--- src/rtl/led_defs.sv ---
// led_defs: shared LED matrix constants, state encoding and pixel/address types
package led_defs;
  localparam int ROWS = 16;
  localparam int COLS = 16;
  localparam int PIX_W = 12;
  localparam int ADDR_W = 8;
  typedef enum logic [1:0] {IDLE, STREAM, FILL} state_t;
  typedef logic [PIX_W-1:0] pixel_t;
  typedef logic [ADDR_W-1:0] addr_t;
endpackage

--- src/rtl/led_addr_map.sv ---
// led_addr_map: raster index to RAM address; SERPENTINE_EN reverses odd rows for zig-zag panels
module led_addr_map
  import led_defs::*;
(
  input  addr_t idx,
  output addr_t addr
);
`ifdef SERPENTINE_EN
  addr_t row, col;
  assign row = addr_t'(idx / COLS);
  assign col = addr_t'(idx % COLS);
  assign addr = row[0] ? addr_t'(row * COLS + (COLS - 1) - col) : idx;
`else
  assign addr = idx;
`endif
endmodule

--- src/rtl/led_frame_writer.sv ---
// led_frame_writer: turns a pixel stream or fill command into registered LED frame-RAM writes
module led_frame_writer
  import led_defs::*;
(
  input  logic              clk,
  input  logic              rst,
  input  logic [PIX_W-1:0]  pix_data,
  input  logic              pix_sof,
  input  logic              pix_valid,
  output logic              pix_ready,
  input  logic              fill_req,
  input  logic [PIX_W-1:0]  fill_colour,
  output logic [PIX_W-1:0]  ramIn,
  output logic [ADDR_W-1:0] wrAdd,
  output logic              we,
  output logic              frame_done,
  output logic              err_sync,
  output logic [7:0]        frame_cnt
);
  localparam addr_t LAST = addr_t'(ROWS * COLS - 1);
  state_t state, state_n;
  addr_t idx, idx_n, wr_idx, map_addr;
  pixel_t fill_pix, wr_data;
  logic acc, last, wr, done, err;
  assign pix_ready = (state == STREAM) || (state == IDLE && !fill_req);
  assign acc = pix_valid && pix_ready;
  assign last = idx == LAST;
  led_addr_map u_map (.idx(wr_idx), .addr(map_addr));
  always_comb begin
    state_n = state;
    idx_n = idx;
    wr = 1'b0;
    wr_idx = idx;
    wr_data = pix_data;
    done = 1'b0;
    err = 1'b0;
    case (state)
      IDLE: begin
        if (fill_req) begin
          state_n = FILL;
          idx_n = '0;
        end else if (acc) begin
          wr = pix_sof;
          err = !pix_sof;
          wr_idx = '0;
          idx_n = pix_sof ? addr_t'(1) : idx;
          state_n = pix_sof ? STREAM : IDLE;
        end
      end
      STREAM: begin
        if (acc && pix_sof) begin
          wr = 1'b1;
          err = 1'b1;
          wr_idx = '0;
          idx_n = addr_t'(1);
        end else if (acc) begin
          wr = 1'b1;
          done = last;
          idx_n = last ? '0 : idx + addr_t'(1);
          state_n = last ? IDLE : STREAM;
        end
      end
      FILL: begin
        wr = 1'b1;
        wr_data = fill_pix;
        done = last;
        idx_n = last ? '0 : idx + addr_t'(1);
        state_n = last ? IDLE : FILL;
      end
      default: state_n = IDLE;
    endcase
  end
  always_ff @(posedge clk) begin
    if (rst) begin
      state <= IDLE;
      idx <= '0;
      we <= 1'b0;
      wrAdd <= '0;
      ramIn <= '0;
      frame_done <= 1'b0;
      err_sync <= 1'b0;
      frame_cnt <= '0;
      fill_pix <= '0;
    end else begin
      state <= state_n;
      idx <= idx_n;
      we <= wr;
      if (wr) begin
        wrAdd <= map_addr;
        ramIn <= wr_data;
      end
      frame_done <= done;
      err_sync <= err;
      frame_cnt <= frame_cnt + 8'(done);
      if (state == IDLE && fill_req) fill_pix <= fill_colour;
    end
  end
endmodule

--- config.mk ---
export PLATFORM = asap7
export DESIGN_NAME = led_frame_writer
export DESIGN_NICKNAME = d
export VERILOG_FILES = /design/src/rtl/led_defs.sv /design/src/rtl/led_addr_map.sv /design/src/rtl/led_frame_writer.sv
export SDC_FILE = /design/constraint.sdc
export NUM_CORES = 1
export LEC_CHECK = 0
export ABC_AREA = 1
export BUFFER_PORTS_ARGS = -buffer_cell BUFx3_ASAP7_75t_R
export CAP_MARGIN = 20
export CORE_ASPECT_RATIO = 0.7
export CORE_MARGIN = 1.5
export CORE_UTILIZATION = 49
export CORNER = BC
export DETAILED_ROUTE_END_ITERATION = 7
export GPL_TIMING_DRIVEN = 0
export PLACE_DENSITY = 0.76
export SLEW_MARGIN = 20
export SYNTH_ARGS = -nofsm -noshare
export SYNTH_HDL_FRONTEND = slang
export SYNTH_SLANG_ARGS = --single-unit
--- constraint.sdc ---
# times in ps, capacitances in fF
create_clock -name clk -period 210 [get_ports clk]
set_clock_uncertainty 20 [all_clocks]
set_input_delay 21 -clock clk [delete_from_list [all_inputs] [get_ports clk]]
set_output_delay 21 -clock clk [all_outputs]
set_load 10 [all_outputs]
==> results.ini, run 1 <==
[placement]
gp_congestion=0.511
hpwl_um=567
io_buffer_count=59
placed_cells=416

[logic_synthesis]
yosysMostFrequentCell=DFFHQNx1
ys_dominant_reg_cell=DFFHQNx1
ys_warn_count=1
synth.yosys.seq_area_share=0.402
synth_fp_nets=332
ys_ff_latch=53
yosys.area.top_type=DFFHQNx1
syn-instance-count=303
synth_top_cells_by_count=53 x DFFHQNx1, 45 x INVx1, 36 x NOR2x1
syn_area_um2=38.5
post_synth.cell_area_avg_um2=0.127
synth.distinct_cells=29
synth_top_area_frac=0.402
synth_area_leaders=DFFHQNx1 40%, NOR2x1 8.2%, AO21x1 5.9%, AND2x2 5.2%, AO22x1 5.1%
async_flop_share=0

[cts]
root_buffer=BUFx2
htree_levels=2
ctsLongestPathBuffers=2
cts_tree=done
cts.clk_slew.worst_paths_ps=35
insertion_delay_ps=44
cts_buffers=5
cts_sinks=53

[finish]
diodes=0
stdcell_count=495
fin_nets=469
multiInputGateArea_um2=20.2
fillers=402
regArea_um2=15.5
syn_to_final_growth_pct=37.9
drive_above_1_share=0.531

[worst_setup_path]
cp-end-kind=flop
cpPeakStageDelay_ps=54
crit_path_start_kind=flop
crit_type=reg -> reg
crit_chain=BUFx3 -> NAND2x2 -> INVx2 -> AO21x2 -> AOI211x1 -> BUFx6f -> AO21x1 -> OA21x2
cpMaxStageDelayCell=DFFHQNx2
cp.required_ps=225
crit_arrival_ps=240
crit_fanout=6
crit_buf_inv=3
path_delay_family=compound AO/OA/AOI/OAI gates

[sta]
timing.fmax_mhz=4440
fin_crit_ps=225
hold_viol=0
tightest_slew_ps=57.5
setup_tns_ps=-164
setup_violations=29
rsz0062_at_grt=yes
fin_crit_sh=1.07
worst_slack_ps=-15.4
slew_viol_final=0
slew_headroom=0.820

[global_route]
grt_max_degree=16
grt_overflow=0
grt_pass1_vias=2916
grt_util_all_layers=0.0704
grt_pass1_wl_mm=1.32

[outcome]
outcome=finished with violations
violations=negative setup slack

[hold_path]
min_path_type=in -> reg

[floorplanning]
die_y_um=10.4
core_um2=76.8
start_util=0.501
num_rows=27
fp.dieW_um=13.6
ios=61
dieArea_um2=142

[routing]
drc=0
drt_pass1_iterations=3
drtAntennaViolNets=0
drt_iter0_drc=42
wire_per_inst_um=1.66
finalWirelength_um=822
vias=3033
routed_via_density=6.13

[power_and_ir_drop]
vdd_ir_drop_max_mv=7.18
leakage_nw=35.1
finalPower_mw=1.06
powerDensity_mw_per_mm2=19900

[flow_run]
cap_violations=0

[layout make-up]
cell class                 count  area share
multi-input combinational    186       0.381
buffer                        14      0.0316
inverter                      49      0.0431
tap                           54      0.0297
sequential                    53       0.292
timing repair buffer         131       0.211
clock buffer                   7      0.0104
clock inverter                 1     0.00137
[worst paths after layout]
kind                                              start                       to  slack (ps)  cells after the start
worst max-delay path              state[1]$_SDFFE_PP0P_      idx[2]$_SDFFE_PP0P_         -15                      8
worst max register to register    state[1]$_SDFFE_PP0P_      idx[2]$_SDFFE_PP0P_         -15                      8
worst min register to register  frame_cnt[6]$_SDFF_PP0_  frame_cnt[6]$_SDFF_PP0_          17                      1
worst min-delay path                           fill_req      idx[0]$_SDFFE_PP0P_           2                      5
[worst reg2reg max path: cells and delay by family, from the launching register on]
family | cells | stage delay (ps)
DFF | 1 | 54
AOI/OAI and AO/OA | 4 | 81
and+or+nand+nor | 1 | 12
buffers and inverters | 3 | 51
[state kept, by name (all words and copies together), names as in the netlist]
signal,flops
err_sync,1
fill_pix,12
frame_cnt,8
frame_done,1
idx,8
ramIn,12
state,2
we,1
wrAdd,8
[per-stage QoR]
step | hold slack, ps | utilization | setup WS [ps] | cell area (um2)
6_report | 1.71 | 0.691 | -15.4 | 53.1
5_1_grt | 0.971 | 0.691 | -21.9 | 53.1
4_1_cts | 1.47 | 0.666 | -13.9 | 51.1
3_5_place_dp | 16.3 | 0.589 | -28.7 | 45.2
3_3_place_gp | 16.1 | 0.589 | -27.9 | 45.2
2_1_floorplan | 15.1 | - | -27.6 | 38.5
[repair_timing]
| action | 4_1_cts | 5_1_grt |
|---|---|---|
| hold buffers | 44 | 0 |
| endpoints found under the setup margin | 32 | 44 |
| gates cloned | 1 | 4 |
| resized for setup | 12 | 38 |
| pin swaps | 11 | 10 |
| hold endpoints to repair | 30 | 0 |
| setup buffers | 18 | 5 |
[per-layer routing]
layer | track usage | routed length [um]
M2 | 0.158 | 337
M3 | 0.141 | 394
M4 | 0.0266 | 70
M5 | 0.0156 | 20
M6 | 0 | 0
M7 | 0 | 0
[cells in the final DEF (no fill, tap or decap), drive strengths merged]
cell and instances:
OR2 1, OA211 6, NAND3 3, AOI211 6, AND3 10, OA21 12, AO22 15, NAND2 26
INV 50, NOR2 39, OAI21 5, BUF 152, DFFHQN 53, AOI21 7, AO32 1, AND2 23
AO21 29, AND4 1, NOR3 2
[power breakdown]
| group | total, mW | internal, mW | leakage, nW | switching, mW |
|---|---|---|---|---|
| logic | 0.435 | 0.205 | 25.9 | 0.229 |
| clock network | 0.178 | 0.0531 | 0.397 | 0.125 |
| registers | 0.446 | 0.428 | 8.76 | 0.0182 |
| total | 1.06 | 0.686 | 35.1 | 0.372 |
[cell families (layout without fill, tap and decap cells)]
family,Yosys count,in the layout,synth area share
simple gates,105,105,0.269
buf+inv,64,202,0.0944
compound gates,81,81,0.235
flops,53,53,0.402
(Power assumes the default switching activity.)
==> run 2, diff against run 1 <==
--- a/config.mk
+++ b/config.mk
@@ -13,8 +13,9 @@
 export CORE_UTILIZATION = 49
 export CORNER = BC
 export DETAILED_ROUTE_END_ITERATION = 7
+export GPL_ROUTABILITY_DRIVEN = 0
 export GPL_TIMING_DRIVEN = 0
-export PLACE_DENSITY = 0.76
+export PLACE_DENSITY = 0.74
 export SLEW_MARGIN = 20
 export SYNTH_ARGS = -nofsm -noshare
 export SYNTH_HDL_FRONTEND = slang
==> results.ini, run 2 (synthesis gave the netlist of run 1 again) <==
[outcome]
violations=negative setup slack
outcome=finished with violations

[power_and_ir_drop]
clockPowerShare=0.170  ; +0.002
sequentialPowerShare=0.430  ; +0.009
vdd_ir_drop_max_mv=6.54  ; -8.9%
leakage_nw=33.8  ; -3.6%
pwr-share-comb=0.400  ; -0.011
p_int_uw=675  ; -1.7%
switchingPower_uw=361  ; -3.0%
powerDensity_mw_per_mm2=19900  ; -0.40%
sw_frac_of_total=0.349  ; -0.00312

[sta]
setup_tns_ps=-169  ; -4.69 ps
hold_viol=0  ; unchanged
rsz0062_at_grt=yes
fin_crit_ps=221  ; -4.32 ps
slew_headroom=0.842  ; +0.0217
slew_viol_final=0  ; unchanged
fin_hold_ws_ps=2.32  ; +0.604 ps
timing.fmax_mhz=4520  ; +2.0%
tightest_slew_ps=50.5  ; -6.94 ps
fin_crit_sh=1.05  ; -0.0206
setup_violations=25  ; -14%
worst_slack_ps=-11.1  ; +4.32 ps

[worst_setup_path]
crit_type=reg -> reg
cp.required_ps=225  ; about the same
crit_fanout=5  ; -1
cp-end-kind=flop
crit_arrival_ps=236  ; -4 ps
crit_path_start_kind=flop

[floorplanning]
start_util=0.501  ; unchanged
dieArea_um2=142  ; unchanged
fp.dieW_um=13.6  ; unchanged
num_rows=27  ; unchanged
core_um2=76.8  ; unchanged
ios=61  ; unchanged
die_y_um=10.4  ; unchanged

[global_route]
grt_max_degree=16  ; unchanged
grt_pass1_wl_mm=1.32  ; unchanged
grt_util_all_layers=0.0702  ; -0.000230
use_m2=0.159  ; +0.000462
busiest_layer=M2
grt_overflow=0  ; unchanged
use_m4=0.0311  ; +0.00453
globalRoutem3Util=0.138  ; -0.00300
grt_pass1_vias=3002  ; +2.9%

[routing]
drt_pass1_iterations=4  ; +1
finalWirelength_um=782  ; -4.9%
wire_per_inst_um=1.58  ; -4.7%
drt_iter0_drc=69  ; +64%
drc=0  ; unchanged
drtAntennaViolNets=0  ; unchanged
vias=2929  ; -3.4%
routed_via_density=5.93  ; -3.2%

[cts]
root_buffer=BUFx2
cts_tree=done
htree_levels=2  ; unchanged
ctsLongestPathBuffers=2  ; unchanged
cts.clk_slew.worst_paths_ps=35  ; about the same
cts_sinks=53  ; unchanged
cts_buffers=5  ; unchanged
insertion_delay_ps=43  ; about the same

[finish]
fin_nets=468  ; -0.21%
fillers=407  ; +1.2%
diodes=0  ; unchanged
top_regs=fill_pix x12, ramIn x12
drive_above_1_share=0.495  ; -0.0352
layout_common_cells=77 x BUFx3, 62 x BUFx2, 51 x DFFHQNx1
design_area_um2=52.1  ; -1.8%
layout_commonest_cell=BUFx3
syn_to_final_growth_pct=35.5

[placement]
io_buffer_count=59  ; unchanged
hpwl_um=564  ; -0.56%
place_area_um2=45.2  ; unchanged

[hold_path]
min_path_type=in -> reg

[flow_run]
cap_violations=0  ; unchanged

==> run 2: cell types whose count changed in the layout (fill, tap and decap cells not counted), sizes merged <==
cell | previous run | this run
BUF | 152 | 151
==> run 2: routing by layer <==
| metal | vias to the layer above | routed length [um] |
|---|---|---|
| M7 | - | 0 |
| M6 | 0 | 0 |
| M5 | 0 | 17 |
| M4 | 32 | 74 |
| M3 | 135 | 363 |
| M2 | 1521 | 326 |
| M1 | 1241 | - |
==> run 2: path summary, 6_finish.rpt <==
| kind | from | endpoint | slack (ps) | cells after the start |
|---|---|---|---|---|
| hold / removal | pix_data[2] | ramIn[2]$_SDFFE_PP0P_ | 2 | 5 |
| setup reg to reg | state[1]$_SDFFE_PP0P_ | idx[2]$_SDFFE_PP0P_ | -11 | 8 |
| hold reg to reg | frame_cnt[6]$_SDFF_PP0_ | frame_cnt[6]$_SDFF_PP0_ | 18 | 1 |
| setup / recovery | state[1]$_SDFFE_PP0P_ | idx[2]$_SDFFE_PP0P_ | -11 | 8 |
==> run 2: what timing repair did <==
item                                    4_1_cts  5_1_grt
hold buffers                                 49        1
pin swaps                                    10        6
cloned                                        1        0
endpoints found under the setup margin       32       48
endpoints found under the hold margin        30        1
gates resized for setup                      14        9
setup buffers                                18        3
==> run 2: through the flow <==
stage	power [mW]	util	worst slack [ps]	cells
after floorplan	0.732	-	-27.6	303
after global placement	0.796	0.589	-27.7	416
after detailed placement	0.798	0.589	-29.6	416
after CTS	1.03	0.673	-9.50	491
after global routing	1.07	0.679	-18.1	494
final	1.04	0.679	-11.1	494
==> run 2: cell type report <==
cell class,count,area (um2),area share
plain buffers,14,1.55,0.0296
clock buffers,7,0.554,0.0106
clock inverters,1,0.0729,0.00140
inverters,49,2.29,0.0439
multi-input cells,186,19.7,0.378
flip-flops and latches,53,15.5,0.297
well taps,54,1.57,0.0302
repair buffers,130,10.9,0.210
==> run 2: worst max-delay path, cell delays in order, from the launching register on <==
cell and delay (ps):
DFFHQNx2 54, BUFx6f 18, NAND2x2 13, INVx2 7, AO21x2 22, AOI211x1 25, BUFx6f 21, AO21x1 13
OA21x2 16
==> run 2: power groups by stage <==
stage	sequential, mW	clock, mW	combinational (mW)
6_report	0.445	0.176	0.414
5_1_grt	0.447	0.189	0.429
4_1_cts	0.445	0.179	0.405
3_5_place_dp	0.464	0	0.333
3_3_place_gp	0.464	0	0.332
2_1_floorplan	0.462	0	0.270
==> run 3, diff against run 2 <==
--- a/config.mk
+++ b/config.mk
@@ -10,12 +10,12 @@
 export CAP_MARGIN = 20
 export CORE_ASPECT_RATIO = 0.7
 export CORE_MARGIN = 1.5
-export CORE_UTILIZATION = 49
+export CORE_UTILIZATION = 50
 export CORNER = BC
 export DETAILED_ROUTE_END_ITERATION = 7
 export GPL_ROUTABILITY_DRIVEN = 0
 export GPL_TIMING_DRIVEN = 0
-export PLACE_DENSITY = 0.74
+export PLACE_DENSITY = 0.76
 export SLEW_MARGIN = 20
 export SYNTH_ARGS = -nofsm -noshare
 export SYNTH_HDL_FRONTEND = slang
==> results.ini, run 3 (synthesis gave the netlist of run 1 again) <==
[outcome]
outcome=finished with violations
violations=negative setup slack

[sta]
setup_tns_ps=-249  ; -80.3 ps
hold_viol=0  ; unchanged
tightest_slew_ps=51.0  ; +0.440 ps
fin_crit_sh=1.07  ; +0.0151
slew_headroom=0.841  ; -0.00137
rsz0062_at_grt=yes
setup_violations=31  ; +24%
fin_crit_ps=224  ; +3.16 ps
timing.fmax_mhz=4460  ; -1.4%
slew_viol_final=0  ; unchanged
worst_slack_ps=-14.2  ; -3.16 ps

[power_and_ir_drop]
vdd_ir_drop_max_mv=8.92  ; +36%
switchingPower_uw=380  ; +5.2%
finalPower_mw=1.10  ; +6.3%
leakage_nw=35.7  ; +5.7%
p_int_uw=722  ; +7.0%
sequentialPowerShare=0.405  ; -0.025
pwr-share-comb=0.403  ; +0.003
clockPowerShare=0.192  ; +0.022
powerDensity_mw_per_mm2=20600  ; +3.9%
sw_frac_of_total=0.345  ; -0.00382

[finish]
design_area_um2=53.3  ; +2.3%
fin_nets=471  ; +0.64%
syn_to_final_growth_pct=38.6
layout_commonest_cell=BUFx3
fillers=367  ; -9.8%
diodes=0  ; unchanged
layout_common_cells=79 x BUFx3, 56 x BUFx2, 50 x DFFHQNx1
multiInputGateArea_um2=20.1  ; +1.9%
regArea_um2=15.5  ; about the same
post-route-util=0.729  ; +0.0500
drive_above_1_share=0.546  ; +0.0508
top_regs=fill_pix x12, ramIn x12

[cts]
cts_buffers=5  ; unchanged
cts_sinks=53  ; unchanged
cts.clk_slew.worst_paths_ps=37  ; +2 ps
root_buffer=BUFx2
insertion_delay_ps=43  ; about the same
ctsLongestPathBuffers=2  ; unchanged
htree_levels=2  ; unchanged
cts_tree=done

[worst_setup_path]
cp-end-kind=flop
reg2reg_depth=8  ; unchanged
cpMaxStageDelayCell=DFFHQNx2
crit_path_start_kind=flop
crit_start=state[1]$_SDFFE_PP0P_
r2r_end=idx[2]$_SDFFE_PP0P_
crit_fanout=5  ; unchanged
crit_chain=BUFx6f -> NAND2x2 -> INVx2 -> AO21x2 -> AOI211x1 -> BUFx6f -> AO21x1 -> OA21x2
rrSetupSlack_ps=-14  ; -3 ps
critPathCapture=idx[2]$_SDFFE_PP0P_
cp.required_ps=225  ; about the same
r2r_start=state[1]$_SDFFE_PP0P_
cpPeakStageDelay_ps=58  ; +4 ps
crit_arrival_ps=240  ; +4 ps
path_common_cell=BUFx6f
crit_type=reg -> reg

[floorplanning]
fp.dieW_um=13.5  ; -0.79%
ios=61  ; unchanged
die_y_um=10.3  ; -0.72%
num_rows=26  ; -3.7%
start_util=0.526  ; +0.0247
dieArea_um2=139  ; -1.5%
core_um2=73.2  ; -4.7%

[routing]
wl_m4_um=89  ; +20%
routed_via_density=6.20  ; +4.5%
finalWirelength_um=847  ; +8.3%
m2_length_um=336  ; +3.1%
routed-wl-m3_um=397  ; +9.4%
vias=3067  ; +4.7%
drt_iter0_drc=50  ; -28%
drtAntennaViolNets=0  ; unchanged
wire_per_inst_um=1.71  ; +8.1%
drt_pass1_iterations=2  ; -2
drc=0  ; unchanged

[placement]
io_buffer_count=59  ; unchanged
hpwl_um=558  ; -1.2%
place_area_um2=45.2  ; -0.13%

[global_route]
grt_max_degree=17  ; +1
grt_util_all_layers=0.0711  ; +0.000851
grt_pass1_wl_mm=1.32  ; about the same
grt_overflow=0  ; unchanged
grt_pass1_vias=2962  ; -1.3%

[flow_run]
cap_violations=0  ; unchanged

[hold_path]
min_path_type=in -> reg

## run 3: changes by cell type in the layout (fill, tap and decap cells not counted), moves of 2 or more
cell,previous run,this run
BUFx6f,8,14
BUFx3,77,79
AO22x1,15,0
AO22x2,0,15
BUFx2,62,56
## run 3: repair_timing
action                                  in CTS  in global routing
setup buffers                               19                  9
cloned                                       1                  3
gates resized for setup                     22                 35
pin swaps                                   13                 17
hold buffers                                45                  0
hold endpoints to repair                    30                  0
endpoints found under the setup margin      32                 43
## run 3: layer usage
metal / share of wire / GRT usage / vias up
M1: - / - / 1247
M2: 0.40 / 0.160 / 1599
M3: 0.47 / 0.142 / 188
M4: 0.11 / 0.0272 / 33
M5: 0.028 / 0.0154 / 0
M6: 0 / 0 / 0
M7: 0 / 0 / -
## run 3: cell type report
class                   instances  share of cell area
plain buffers                  13              0.0303
clock buffers                   7              0.0134
clock inverters                 1             0.00191
inverters                      49              0.0429
multi-input cells             186               0.376
flip-flops and latches         53               0.291
well taps                      52              0.0284
repair buffers                134               0.216
## run 3: power by group through the flow
stage          clock (mW)  combinational (mW)  sequential [mW]
2_1_floorplan           0               0.270            0.462
3_3_place_gp            0               0.331            0.464
3_5_place_dp            0               0.333            0.464
4_1_cts             0.211               0.400            0.447
5_1_grt             0.221               0.458            0.448
6_report            0.211               0.444            0.446
## run 3: worst min path at each step
stage,end,start,slack (ps),depth (start not counted)
detailed placement,frame_cnt[6]$_SDFF_PP0_,frame_cnt[6]$_SDFF_PP0_,16,1
global placement,frame_cnt[6]$_SDFF_PP0_,frame_cnt[6]$_SDFF_PP0_,16,1
floorplan,frame_cnt[6]$_SDFF_PP0_,frame_cnt[6]$_SDFF_PP0_,15,1
global route,ramIn[11]$_SDFFE_PP0P_,pix_data[11],0.3,5
CTS,ramIn[3]$_SDFFE_PP0P_,pix_data[3],1,5
finish,ramIn[5]$_SDFFE_PP0P_,pix_data[5],2,5
## run 3: through the flow
stage                     instances  hold slack, ps  worst slack (ps)
after floorplan                 303            15.1             -27.6
after global placement          414            16.1             -27.7
after detailed placement        414            16.2             -29.6
after CTS                       486            1.49             -13.1
after global routing            495           0.303             -19.4
final                           495            2.30             -14.2
## run 3: worst max-delay path: cells and delay by family, from the launching register on
| kind | cells | cell delay (ps) |
|---|---|---|
| AOI/OAI and AO/OA | 4 | 77 |
| DFF | 1 | 58 |
| buffers and inverters | 3 | 47 |
| and+or+nand+nor | 1 | 11 |
